### src/rtl/hit_sequencer.sv
// Drum-hit request FIFO and dispatcher for a single stepper hit actuator.
// Optional statistics counters are enabled with HIT_SEQUENCER_STATS_EN.
module hit_sequencer #(
  parameter int DEPTH              = 8,
  parameter int VEL_MAX            = 32,
  parameter int START_PULSE_CYCLES = 4,
  parameter int HOLDOFF_CYCLES     = 50_000_000
) (
  input  logic                     i_clk_50,
  input  logic                     i_rst_n,
  input  logic                     i_req_valid,
  input  logic [7:0]               i_req_velocity,
  output logic                     o_req_ready,
  input  logic                     i_zdone,
  output logic                     o_start_n,
  output logic [7:0]               o_hit_velocity,
  output logic                     o_busy,
  output logic [$clog2(DEPTH):0]   o_fifo_count,
  output logic [15:0]              o_hit_count,
  output logic [15:0]              o_reject_count
);

  localparam int AW = $clog2(DEPTH);
  localparam int CW = AW + 1;
  localparam logic [7:0]    VEL_CLAMP  = 8'(VEL_MAX);
  localparam logic [31:0]   PULSE_LOAD = 32'(START_PULSE_CYCLES);
  localparam logic [31:0]   HOLD_LOAD  = 32'(HOLDOFF_CYCLES);
  localparam logic [CW-1:0] DEPTH_C    = CW'(DEPTH);

  typedef enum logic [1:0] {S_HOME, S_IDLE, S_START, S_HOLD} state_t;

  state_t        state_reg, state_next;
  logic [31:0]   timer_reg, timer_next;
  logic [7:0]    mem [DEPTH];
  logic [AW-1:0] wr_ptr_reg, rd_ptr_reg;
  logic [CW-1:0] count_reg;
  logic          push, pop;
  logic [7:0]    push_vel;
  logic          start_n_reg, start_n_next;
  logic          busy_reg, busy_next;
  logic [7:0]    hit_vel_reg;

  assign o_req_ready = (count_reg < DEPTH_C);
  // Zero-velocity requests are consumed without occupying a slot.
  assign push        = i_req_valid && o_req_ready && (i_req_velocity != 8'd0);
  assign push_vel    = (i_req_velocity > VEL_CLAMP) ? VEL_CLAMP : i_req_velocity;

  always_comb begin
    state_next   = state_reg;
    timer_next   = timer_reg;
    pop          = 1'b0;
    start_n_next = (state_reg != S_START);
    busy_next    = (state_reg == S_START) || (state_reg == S_HOLD);
    case (state_reg)
      S_HOME: begin
        if (i_zdone) state_next = S_IDLE;
      end
      S_IDLE: begin
        if ((count_reg != '0) && i_zdone) begin
          pop        = 1'b1;
          timer_next = PULSE_LOAD;
          state_next = S_START;
        end
      end
      S_START: begin
        if (timer_reg <= 32'd1) begin
          timer_next = HOLD_LOAD;
          state_next = S_HOLD;
        end else begin
          timer_next = timer_reg - 32'd1;
        end
      end
      S_HOLD: begin
        if (timer_reg <= 32'd1) begin
          timer_next = '0;
          state_next = S_IDLE;
        end else begin
          timer_next = timer_reg - 32'd1;
        end
      end
      default: state_next = S_HOME;
    endcase
  end

  always_ff @(posedge i_clk_50 or negedge i_rst_n) begin
    if (!i_rst_n) begin
      state_reg   <= S_HOME;
      timer_reg   <= '0;
      start_n_reg <= 1'b1;
      busy_reg    <= 1'b0;
    end else begin
      state_reg   <= state_next;
      timer_reg   <= timer_next;
      start_n_reg <= start_n_next;
      busy_reg    <= busy_next;
    end
  end

  // Storage array is left unreset so it maps onto block RAM.
  always_ff @(posedge i_clk_50) begin
    if (push) mem[wr_ptr_reg] <= push_vel;
  end

  always_ff @(posedge i_clk_50 or negedge i_rst_n) begin
    if (!i_rst_n) begin
      wr_ptr_reg  <= '0;
      rd_ptr_reg  <= '0;
      count_reg   <= '0;
      hit_vel_reg <= '0;
    end else begin
      if (push) wr_ptr_reg <= wr_ptr_reg + AW'(1);
      if (pop) begin
        rd_ptr_reg  <= rd_ptr_reg + AW'(1);
        hit_vel_reg <= mem[rd_ptr_reg];
      end
      case ({push, pop})
        2'b10:   count_reg <= count_reg + CW'(1);
        2'b01:   count_reg <= count_reg - CW'(1);
        default: count_reg <= count_reg;
      endcase
    end
  end

  assign o_start_n      = start_n_reg;
  assign o_busy         = busy_reg;
  assign o_hit_velocity = hit_vel_reg;
  assign o_fifo_count   = count_reg;

`ifdef HIT_SEQUENCER_STATS_EN
  logic        reject;
  logic [15:0] hit_count_reg, reject_count_reg;

  assign reject = i_req_valid && o_req_ready && (i_req_velocity == 8'd0);

  // Both counters saturate rather than wrap.
  always_ff @(posedge i_clk_50 or negedge i_rst_n) begin
    if (!i_rst_n) begin
      hit_count_reg    <= '0;
      reject_count_reg <= '0;
    end else begin
      if (pop && (hit_count_reg != 16'hFFFF))
        hit_count_reg <= hit_count_reg + 16'd1;
      if (reject && (reject_count_reg != 16'hFFFF))
        reject_count_reg <= reject_count_reg + 16'd1;
    end
  end

  assign o_hit_count    = hit_count_reg;
  assign o_reject_count = reject_count_reg;
`else
  assign o_hit_count    = '0;
  assign o_reject_count = '0;
`endif

endmodule

### config.mk
export PLATFORM = asap7
export DESIGN_NAME = hit_sequencer
export DESIGN_NICKNAME = d
export VERILOG_FILES = /design/src/rtl/hit_sequencer.sv
export SDC_FILE = /design/constraint.sdc
export NUM_CORES = 1
export LEC_CHECK = 0
export ABC_AREA = 1
export ABC_CLOCK_PERIOD_IN_PS = 1220
export BUFFER_PORTS_ARGS = -buffer_cell BUFx2_ASAP7_75t_R
export CAP_MARGIN = 15
export CORE_MARGIN = 1
export CORE_UTILIZATION = 45
export CORNER = WC
export CTS_CLUSTER_SIZE = 20
export DETAILED_ROUTE_END_ITERATION = 8
export PLACE_DENSITY = 0.68
export REMOVE_ABC_BUFFERS = 1
export SLEW_MARGIN = 20
export SYNTH_ARGS = -nofsm -noshare
export SYNTH_HDL_FRONTEND = slang
export SYNTH_SLANG_ARGS = --single-unit
### constraint.sdc
# times in ps, capacitances in fF
create_clock -name i_clk_50 -period 1220 [get_ports i_clk_50]
set_input_delay 244 -clock i_clk_50 [delete_from_list [all_inputs] [get_ports i_clk_50]]
set_output_delay 244 -clock i_clk_50 [all_outputs]
set_load 10 [all_outputs]
==> metrics.md, run 1 <==
| Metric | Value |
|---|---|
| Status | finished, final reports clean |
| RSZ-0062 raised after global routing | no |
| Clock Latency Late Sink | about 100 ps |
| Leak Pwr | roughly 950 nW |
| First-pass GRT wire length | between 2 and 2.5 mm |
| # IOs | around 60 |
| Routed length on M4 | between 90 and 100 um |
| Clock sinks | 100 |
| Share of layout cells above drive strength 1 | about a fifth |
| Root Buffer | BUFx4 |
| Worst Max-Slew Pin Slew | 199 ps |
| CTS tree | done |
| Clock power share | between 20% and 30% |
| GRT Util Overall | under 10% |
| Max cap viols | 0 |
| WL M3 | about 680 um |
| Total core area | roughly 180 sq um |
| Synth Area per Inst | 0.133 sq um |
| Post-CTS setup buffer count | 0 |
| VDD IR max | approximately 0.00059 V |
| Primary FF master, synth | DFFASRHQNx1 |
| CP Class | reg -> reg |
| Total CTS buffers | 9 |
| Routed via count | 5150 |
| Switching Fraction | around 34% |
| Async SR Flop Fraction | approximately 52% |
| Drt first pass iters | 4 |
| Crit path launch type | flop |
| Post-cts sizing count | 0 |
| Drt total wl | approximately 1.4 mm |
| Die ar. | between 200 and 250 sq um |
| Post-synthesis register bit count | 100 |
| Gr ovfl total | 0 |
| Top routing layer used | M5 |
| Top-area cell type share of the netlist area | between 20% and 30% |
| Final Hold Viols | 0 |
| Number of flip-flops in the largest register | 48 |
| Vias in the first global route | between 4k and 5k |
| Cell taking the most area after synthesis | DFFASRHQNx1 |
| Clock slew at reported path FFs | ~47 ps |
| Starting Density | a little under half |
| Sequential-to-total area share from yosys stat | about two fifths |
| Rows | 49 |
| Max-slew violations | 0 |
| Hold crit path type | reg -> reg |
| Max Clock Freq | 1490 MHz |
| Die span in y | around 15 um |
| Synth cell count leaders | NOR2x1 (75), AO21x1 (69), NAND2x1 (60) |
| Post-route ant nets | 0 |
| # DRC | 0 |
| I/O Buffers | 24 |
| Top-count cell post-synth | NOR2x1 |
| Clk_skew | approximately 8.5 ps |
| Final period utilization | between 50 and 60% |
| Cell count after synthesis | 608 |
| Post-DR vias/cell | approximately 6.6 |
| Slew margin rel. | roughly 38% |
| HPWL Detailed | 1.05 mm |
| Max FO, Critical Path | 15 |
| # setup viols final | 0 |
| Nets | between 600 and 700 |
| RePlAce Congestion | 0.574 |
| Largest net degree at the start of global routing | 29 |
| Worst path arrival time | 767 ps |
| Sequential share of power | a little over half |
| # diodes | 0 |
| CTS Hold Bufs | 0 |
| Worst EP required | between 1000 and 1500 ps |
| Syn Std Cell Area | 80.8 sq um |
| Gate power share | 17.1% |
| Post-synth cell types | 37 |
| Largest cells by area after synthesis | DFFASRHQNx1 (24%), DFFHQNx1 (17%), NOR2x1 (8.1%), AO21x1 (7.5%), NAND2x1 (6.5%) |
| Routed length on M2 | ~630 um |
| Final Power | 0.146 mW |
| H-tree depth reported by CTS | 3 |
| Pwr dens | 1680 nW/um^2 |
| Internal power | between 0.09 and 0.1 mW |
| Maximum clock path buffer count | 2 |
| Total negative setup slack | 0 ps |
| Sw Pwr | 0.0494 mW |
| DRT iter0 DRCs | 102 |
| Fillers | 911 |
| Yosys Warn Count | 1 |
| Crit. End Element | flop |
| P&R area growth vs syn | 7.51% |
| Tmin final | slightly below 700 ps |
| Die Wd | 15.4 um |
| Routed wire per std cell | about 1.9 um |
-- power by group through the flow --
stage / clock (mW) / sequential [mW] / combinational (mW)
4_1_cts: 0.0433 / 0.0786 / 0.0249
6_report: 0.0426 / 0.0785 / 0.0249
3_3_place_gp: 0 / 0.0811 / 0.0246
5_1_grt: 0.0456 / 0.0789 / 0.0261
2_1_floorplan: 0 / 0.0806 / 0.0219
3_5_place_dp: 0 / 0.0813 / 0.0248
-- cell usage in the layout (no fill, tap or decap), drive strengths merged, types with 10 or more instances in the layout --
| cell type | instances |
|---|---|
| XOR2 | 17 |
| INV | 69 |
| TIELO | 34 |
| AOI21 | 14 |
| AND3 | 16 |
| BUF | 36 |
| OAI22 | 19 |
| NOR2 | 78 |
| OR3 | 11 |
| AO21 | 69 |
| NAND2 | 66 |
| DFFHQN | 48 |
| DFFASRHQN | 52 |
| OAI21 | 24 |
| OA21 | 31 |
| AND2 | 10 |
| TIEHI | 52 |
-- critical path: stages (launching register included) --
cell	delay, ps
DFFASRHQNx1	133
INVx2	57
OR3x1	60
NOR2x1	18
BUFx2	79
NOR2x1	117
INVx2	122
NOR2x1	38
AO21x1	39
-- path summary, 6_finish.rpt --
kind                                   startpoint  cells past startpoint  slack (ps)           endpoint
max in group asynchronous                 i_rst_n                      2         862    o_fifo_count[3]
worst max register to register       state_reg[1]                      8         547       timer_reg[0]
worst min-delay path            o_hit_velocity[1]                      1          83  o_hit_velocity[1]
worst max-delay path                 state_reg[1]                      8         547       timer_reg[0]
min in group asynchronous                 i_rst_n                      1         168      rd_ptr_reg[2]
worst min register to register  o_hit_velocity[1]                      1          83  o_hit_velocity[1]
-- through the flow --
| step | hold slack (ps) | cell area, sq um | setup slack [ps] | utilization (%) | std cells |
|---|---|---|---|---|---|
| 2_1_floorplan | 79.6 | 80.0 | 498 | - | 636 |
| 3_3_place_gp | 84.2 | 84.8 | 471 | 48.0 | 760 |
| 3_5_place_dp | 85.1 | 84.8 | 461 | 48.0 | 760 |
| 4_1_cts | 84.1 | 86.8 | 549 | 49.2 | 776 |
| 5_1_grt | 85.7 | 86.8 | 520 | 49.2 | 776 |
| 6_report | 82.7 | 86.8 | 547 | 49.2 | 776 |
-- layout make-up --
type	instances	area (sq um)	share of cell area, %
clock inverter	6	1.08	1.24
clock buffer	10	0.991	1.14
inverter	65	2.97	3.43
tie	86	3.76	4.33
multi-input combinational	385	39.6	45.6
sequential	100	33.7	38.8
timing repair buffer	26	1.90	2.18
tap	98	2.86	3.29
-- per-layer routing --
| layer | vias to the layer above | global-route usage (%) |
|---|---|---|
| M1 | 1995 | - |
| M7 | - | 0 |
| M5 | 0 | 2.36 |
| M3 | 217 | 14.3 |
| M2 | 2901 | 18.4 |
| M4 | 37 | 1.83 |
| M6 | 0 | 0 |
-- kinds of logic (layout without fill, tap and decap cells) --
group,Yosys count,in the layout,share of synthesized area (%)
other,2,86,0.108
buffers and inverters,121,107,9.17
adder cells (fa/ha/maj),1,1,0.253
AO/OA/AOI/OAI,170,170,22.4
flip-flops,100,100,41.7
XOR/XNOR,21,21,4.17
AND/OR/NAND/NOR,193,193,22.2
Note: power is estimated with default switching activity, not from simulation.
==> inputs of run 2 (changes only) <==
--- a/config.mk
+++ b/config.mk
@@ -6,7 +6,7 @@
 export NUM_CORES = 1
 export LEC_CHECK = 0
 export ABC_AREA = 1
-export ABC_CLOCK_PERIOD_IN_PS = 1220
+export ABC_CLOCK_PERIOD_IN_PS = 615
 export BUFFER_PORTS_ARGS = -buffer_cell BUFx2_ASAP7_75t_R
 export CAP_MARGIN = 15
 export CORE_MARGIN = 1
@@ -14,7 +14,7 @@
 export CORNER = WC
 export CTS_CLUSTER_SIZE = 20
 export DETAILED_ROUTE_END_ITERATION = 8
-export PLACE_DENSITY = 0.68
+export PLACE_DENSITY = 0.71
 export REMOVE_ABC_BUFFERS = 1
 export SLEW_MARGIN = 20
 export SYNTH_ARGS = -nofsm -noshare
==> constraint.sdc (replaced) <==
# times in ps, capacitances in fF
create_clock -name i_clk_50 -period 615 [get_ports i_clk_50]
set_input_delay 123 -clock i_clk_50 [delete_from_list [all_inputs] [get_ports i_clk_50]]
set_output_delay 123 -clock i_clk_50 [all_outputs]
set_load 10 [all_outputs]
==> metrics.md, run 2 (synthesis gave the netlist of run 1 again) <==
| Metric | Value |
|---|---|
| HPWL Detailed | 1.03 mm (-1.8%) |
| Post-cts sizing count | 0 (unchanged) |
| Tmin final | 571 ps (-102 ps) |
| # DRC | 0 (unchanged) |
| Gr ovfl total | 0 (unchanged) |
| Routed wire per std cell | 1.80 um (-3.0%) |
| Crit path launch type | flop |
| Hold crit path type | in -> async |
| Cell repeated most along the worst path | NOR2x2 |
| GRT Util Overall | 7.33% (-0.19 points) |
| # diodes | 0 (unchanged) |
| Post-route ant nets | 0 (unchanged) |
| CP Class | reg -> reg |
| Vias in the first global route | 4739 (-1.0%) |
| Maximum clock path buffer count | 2 (unchanged) |
| Largest net degree at the start of global routing | 32 (+10%) |
| DRT iter0 DRCs | 78 (-24%) |
| P&R area growth vs syn | 8.86% |
| Clk_skew | 9.74 ps (+1.23 ps) |
| Pwr dens | 3440 nW/um^2 (+100%) |
| Nets | 690 (+0.58%) |
| Root Buffer | BUFx4 |
| Max Clock Freq | 1750 MHz (+18%) |
| Min Hold Slack | 40.8 ps (-41.9 ps) |
| Number of flip-flops in the largest register | 48 (unchanged) |
| Die ar. | 237 sq um (unchanged) |
| Drt total wl | 1.40 mm (-2.5%) |
| Worst path arrival time | 635 ps (-132 ps) |
| Rows | 49 (unchanged) |
| Total core area | 176 sq um (unchanged) |
| Clock slew at reported path FFs | 49 ps (+2 ps) |
| Most frequent cells in the layout | NOR2x1 (75), AO21x1 (69), NAND2x1 (60) |
| Die span in y | 15.4 um (unchanged) |
| Worst Max-Slew Pin Slew | 185 ps (-13.4 ps) |
| RePlAce Congestion | 0.553 (-3.7%) |
| Routed via count | 5153 (+0.058%) |
| Leading cell type in the layout, fill and taps excluded | NOR2x1 |
| GR Util M2 | 17.6% (-0.76 points) |
| Total CTS buffers | 9 (unchanged) |
| Clock sinks | 100 (unchanged) |
| Drt first pass iters | 3 (-1) |
| Final Power | 0.302 mW (+110%) |
| Post-DR vias/cell | 6.61 (-0.45%) |
| Die Wd | 15.4 um (unchanged) |
| CTS tree | done |
| Global routing usage on M3 | 14.2% (-0.038 points) |
| Post-CTS setup buffer count | 0 (unchanged) |
| Slew margin rel. | 42.1% (+4.2 points) |
| Max-slew violations | 0 (unchanged) |
| Slowest cell on crit path | DFFASRHQNx1 |
| H-tree depth reported by CTS | 3 (unchanged) |
| VDD IR max | 0.00113 V (+90%) |
| # IOs | 59 (unchanged) |
| Gr busiest metal | M2 |
| I/O Buffers | 24 (unchanged) |
| Critical-path cell list | NAND2x1, NOR2x1, NAND2x2, NOR2x2, INVx4, AOI21x1, NOR2x2, INVx2, OAI22x1 |
| First-pass GRT wire length | 2.30 mm (-2.2%) |
| Status | finished, final reports clean |
| Clock Latency Late Sink | 102 ps (+2 ps) |
| Total negative setup slack | 0 ps (unchanged) |
| # setup viols final | 0 (unchanged) |
| Worst EP required | 678 ps (-635 ps) |
| Final Hold Viols | 0 (unchanged) |
| M4 Use GR | 1.57% (-0.26 points) |
| Share of layout cells above drive strength 1 | 19.4% (+0.48 points) |
| Max incr delay on CP | 128 ps (-5 ps) |
| Crit. End Element | flop |
| CTS Hold Bufs | 0 (unchanged) |
| Final period utilization | 92.9% (+38 points) |
| RSZ-0062 raised after global routing | no |
| Leak Pwr | 967 nW (+1.6%) |
| Starting Density | 45.8% (unchanged) |
| Max cap viols | 0 (unchanged) |
| Worst R2R Setup Slack | 44 ps (-503 ps) |
| Max FO, Critical Path | 11 (-4) |
run 2: cell types whose count changed in the layout (fill, tap and decap cells not counted), sizes merged:
cell | previous run | this run
BUF | 36 | 40
INV | 69 | 67
CKINVDC | 2 | 4
run 2: worst max-delay path, delay by kind of cell (launching register included):
kind / cells / cell delay (ps)
DFF: 1 / 128
AOI/OAI and AO/OA: 2 / 86
and+or+nand+nor: 5 / 234
buffers and inverters: 2 / 82
run 2: metrics by stage:
stage / area (sq um) / cells / util (%) / worst slack (ps)
3_3_place_gp: 85.1 / 764 / 48.2 / 66.6
4_1_cts: 87.9 / 780 / 49.8 / 47.8
6_report: 87.9 / 780 / 49.8 / 43.8
3_5_place_dp: 85.1 / 764 / 48.2 / 52.9
5_1_grt: 87.9 / 780 / 49.8 / 17.3
2_1_floorplan: 80.0 / 636 / - / -33.8
run 2: where the power goes:
group	internal (mW)	switching [mW]	total, mW
Clock	0.0399	0.0580	0.0980
Sequential	0.145	0.00935	0.155
Combinational	0.0167	0.0324	0.0497
run 2: final timing paths:
check / startpoint / end / cells past startpoint
setup reg to reg: timer_reg[4] / timer_reg[10] / 9
hold reg to reg: o_hit_velocity[3] / o_hit_velocity[3] / 1
setup / recovery: timer_reg[4] / timer_reg[10] / 9
max in group asynchronous: i_rst_n / timer_reg[31] / 2
min in group i_clk_50: o_hit_velocity[3] / o_hit_velocity[3] / 1
hold / removal: i_rst_n / timer_reg[13] / 1
run 2: area by class of cell:
class	count	area (sq um)
clock buffers	10	1.36
repair buffers	30	2.20
flip-flops and latches	100	33.7
tie cells	86	3.76
inverters	65	2.97
well taps	98	2.86
multi-input cells	385	39.6
clock inverters	6	1.50
fillers	910	88.5
run 2: routing by layer:
metal,vias up,wire (um)
M6,0,0
M5,0,44
M2,2856,574
M4,46,110
M7,-,0
M3,248,674
M1,2003,-
==> inputs of run 3 (changes only) <==
--- a/config.mk
+++ b/config.mk
@@ -10,11 +10,11 @@
 export BUFFER_PORTS_ARGS = -buffer_cell BUFx2_ASAP7_75t_R
 export CAP_MARGIN = 15
 export CORE_MARGIN = 1
-export CORE_UTILIZATION = 45
+export CORE_UTILIZATION = 35
 export CORNER = WC
 export CTS_CLUSTER_SIZE = 20
 export DETAILED_ROUTE_END_ITERATION = 8
-export PLACE_DENSITY = 0.71
+export PLACE_DENSITY = 0.59
 export REMOVE_ABC_BUFFERS = 1
 export SLEW_MARGIN = 20
 export SYNTH_ARGS = -nofsm -noshare
==> metrics.md, run 3 (synthesis gave the netlist of run 1 again) <==
| Metric | Value |
|---|---|
| Status | finished, final reports clean |
| Critical-path cell list | INVx2, OR3x1, NOR2x1, BUFx2, NOR2x1, INVx2, NOR2x1, AO21x1 |
| Most frequent cells in the layout | NOR2x1 (75), AO21x1 (69), NAND2x1 (60) |
| Clk_skew | 9.17 ps (-0.569 ps) |
| Drt total wl | 1.49 mm (+5.8%) |
| Leading cell type in the layout, fill and taps excluded | NOR2x1 |
| Largest net degree at the start of global routing | 28 (-13%) |
| # IOs | 59 (unchanged) |
| Slew margin rel. | 37.4% (-4.7 points) |
| First-pass GRT wire length | 2.41 mm (+4.9%) |
| RePlAce Congestion | 0.549 (-0.76%) |
| Hold crit path type | in -> async |
| Sw Pwr | 0.106 mW (+5.8%) |
| Worst Max-Slew Pin Slew | 200 ps (+14.9 ps) |
| H-tree depth reported by CTS | 3 (unchanged) |
| Clock Latency Late Sink | 105 ps (+3 ps) |
| Setup ws final | 54.3 ps (+10.5 ps) |
| Rows | 55 (+12%) |
| Clock power share | 31.3% (-1.1 points) |
| GRT Util Overall | 6.20% (-1.1 points) |
| Internal power | 0.192 mW (-4.8%) |
| Drt first pass iters | 3 (unchanged) |
| Number of flip-flops in the largest register | 48 (unchanged) |
| I/O Buffers | 24 (unchanged) |
| Max FO, Critical Path | 15 (+4) |
| DRT iter0 DRCs | 96 (+23%) |
| Starting Density | 36.0% (-9.8 points) |
| RSZ-0062 raised after global routing | no |
| Die Wd | 17.2 um (+12%) |
| # DRC | 0 (unchanged) |
| VDD IR max | 0.00157 V (+39%) |
| Max incr delay on CP | 135 ps (+7 ps) |
| CP Class | reg -> reg |
| Final Hold Viols | 0 (unchanged) |
| Min Hold Slack | 45.0 ps (+4.22 ps) |
| Max Clock Freq | 1780 MHz (+1.9%) |
| CTS tree | done |
| Clock slew at reported path FFs | 51 ps (+2 ps) |
| Final core utilization | 39.4% (-10 points) |
| Gr ovfl total | 0 (unchanged) |
| Total core area | 225 sq um (+27%) |
| Total CTS buffers | 9 (unchanged) |
| Routed wire per std cell | 1.87 um (+3.8%) |
| Maximum clock path buffer count | 2 (unchanged) |
| Gate power share | 16.7% (+0.3 points) |
| Cell repeated most along the worst path | NOR2x1 |
| Post-cts sizing count | 0 (unchanged) |
| Leak Pwr | 967 nW (about the same) |
| Post-CTS setup buffer count | 0 (unchanged) |
| Root Buffer | BUFx4 |
| # diodes | 0 (unchanged) |
| Max-slew violations | 0 (unchanged) |
| Post-route ant nets | 0 (unchanged) |
| Clock sinks | 100 (unchanged) |
| Place WS | 62.9 ps (+9.94 ps) |
| Post-DR vias/cell | 6.45 (-2.3%) |
| Routed via count | 5129 (-0.47%) |
| Die span in y | 17.2 um (+12%) |
| CTS Hold Bufs | 0 (unchanged) |
| Vias in the first global route | 4842 (+2.2%) |
| Crit. End Element | flop |
| Crit path launch type | flop |
| Die ar. | 296 sq um (+25%) |
| Share of layout cells above drive strength 1 | 19.7% (+0.35 points) |
| P&R area growth vs syn | 9.44% |
| Max cap viols | 0 (unchanged) |
| Worst EP required | 714 ps (+35 ps) |
| Final period utilization | 91.2% (-1.7 points) |
| Tmin final | 561 ps (-10.5 ps) |
| HPWL Detailed | 1.10 mm (+6.6%) |
| Pwr dens | 3380 nW/um^2 (-1.8%) |
| Switching Fraction | 35.4% (+2.4 points) |
| # setup viols final | 0 (unchanged) |
| Sequential share of power | 52.0% (+0.8 points) |
| Slowest cell on crit path | DFFASRHQNx1 |
| Nets | 693 (+0.43%) |
| Worst path arrival time | 659 ps (+25 ps) |
-- run 3: per-stage QoR --
step	TNS (ps)	instance area [sq um]	std cells	power (mW)
2_1_floorplan	-240	80.0	636	0.202
3_3_place_gp	0	85.6	779	0.210
3_5_place_dp	0	85.6	779	0.210
4_1_cts	0	88.4	795	0.300
5_1_grt	0	88.4	795	0.308
6_report	0	88.4	795	0.299
-- run 3: routing by layer --
metal  track usage, %  up-vias  wire (um)
M1                  -     2009          -
M2               14.2     2834        592
M3               12.8      237        752
M4               1.72       49         99
M5               1.51        0         41
M6                  0        0          0
M7                  0        -          0
-- run 3: worst paths after layout --
check | start | endpoint | cells after the start | slack (ps)
setup / recovery | state_reg[1] | timer_reg[0] | 8 | 54
hold / removal | i_rst_n | timer_reg[4] | 1 | 45
setup reg to reg | state_reg[1] | timer_reg[0] | 8 | 54
hold reg to reg | o_hit_velocity[1] | o_hit_velocity[1] | 1 | 84
max in group asynchronous | i_rst_n | timer_reg[16] | 2 | 411
min in group i_clk_50 | o_hit_velocity[1] | o_hit_velocity[1] | 1 | 84
-- run 3: final cells by class --
type,count,area [sq um]
tie cells,86,3.76
flip-flops and latches,100,33.7
clock inverters,7,1.85
repair buffers,33,2.41
fillers,1085,136
well taps,110,3.21
clock buffers,9,0.919
inverters,65,2.97
multi-input cells,385,39.6
-- run 3: power groups by stage --
stage	logic, mW	clock network, mW	registers (mW)
finish	0.0499	0.0935	0.155
CTS	0.0499	0.0951	0.155
floorplan	0.0429	0	0.160
global route	0.0521	0.0996	0.156
global placement	0.0493	0	0.160
detailed placement	0.0498	0	0.161
-- run 3: critical path, delay by kind of cell (launching register included) --
| family | cells | cell delay (ps) |
|---|---|---|
| buf+inv | 3 | 214 |
| simple gates | 4 | 165 |
| flops | 1 | 135 |
| compound gates | 1 | 38 |
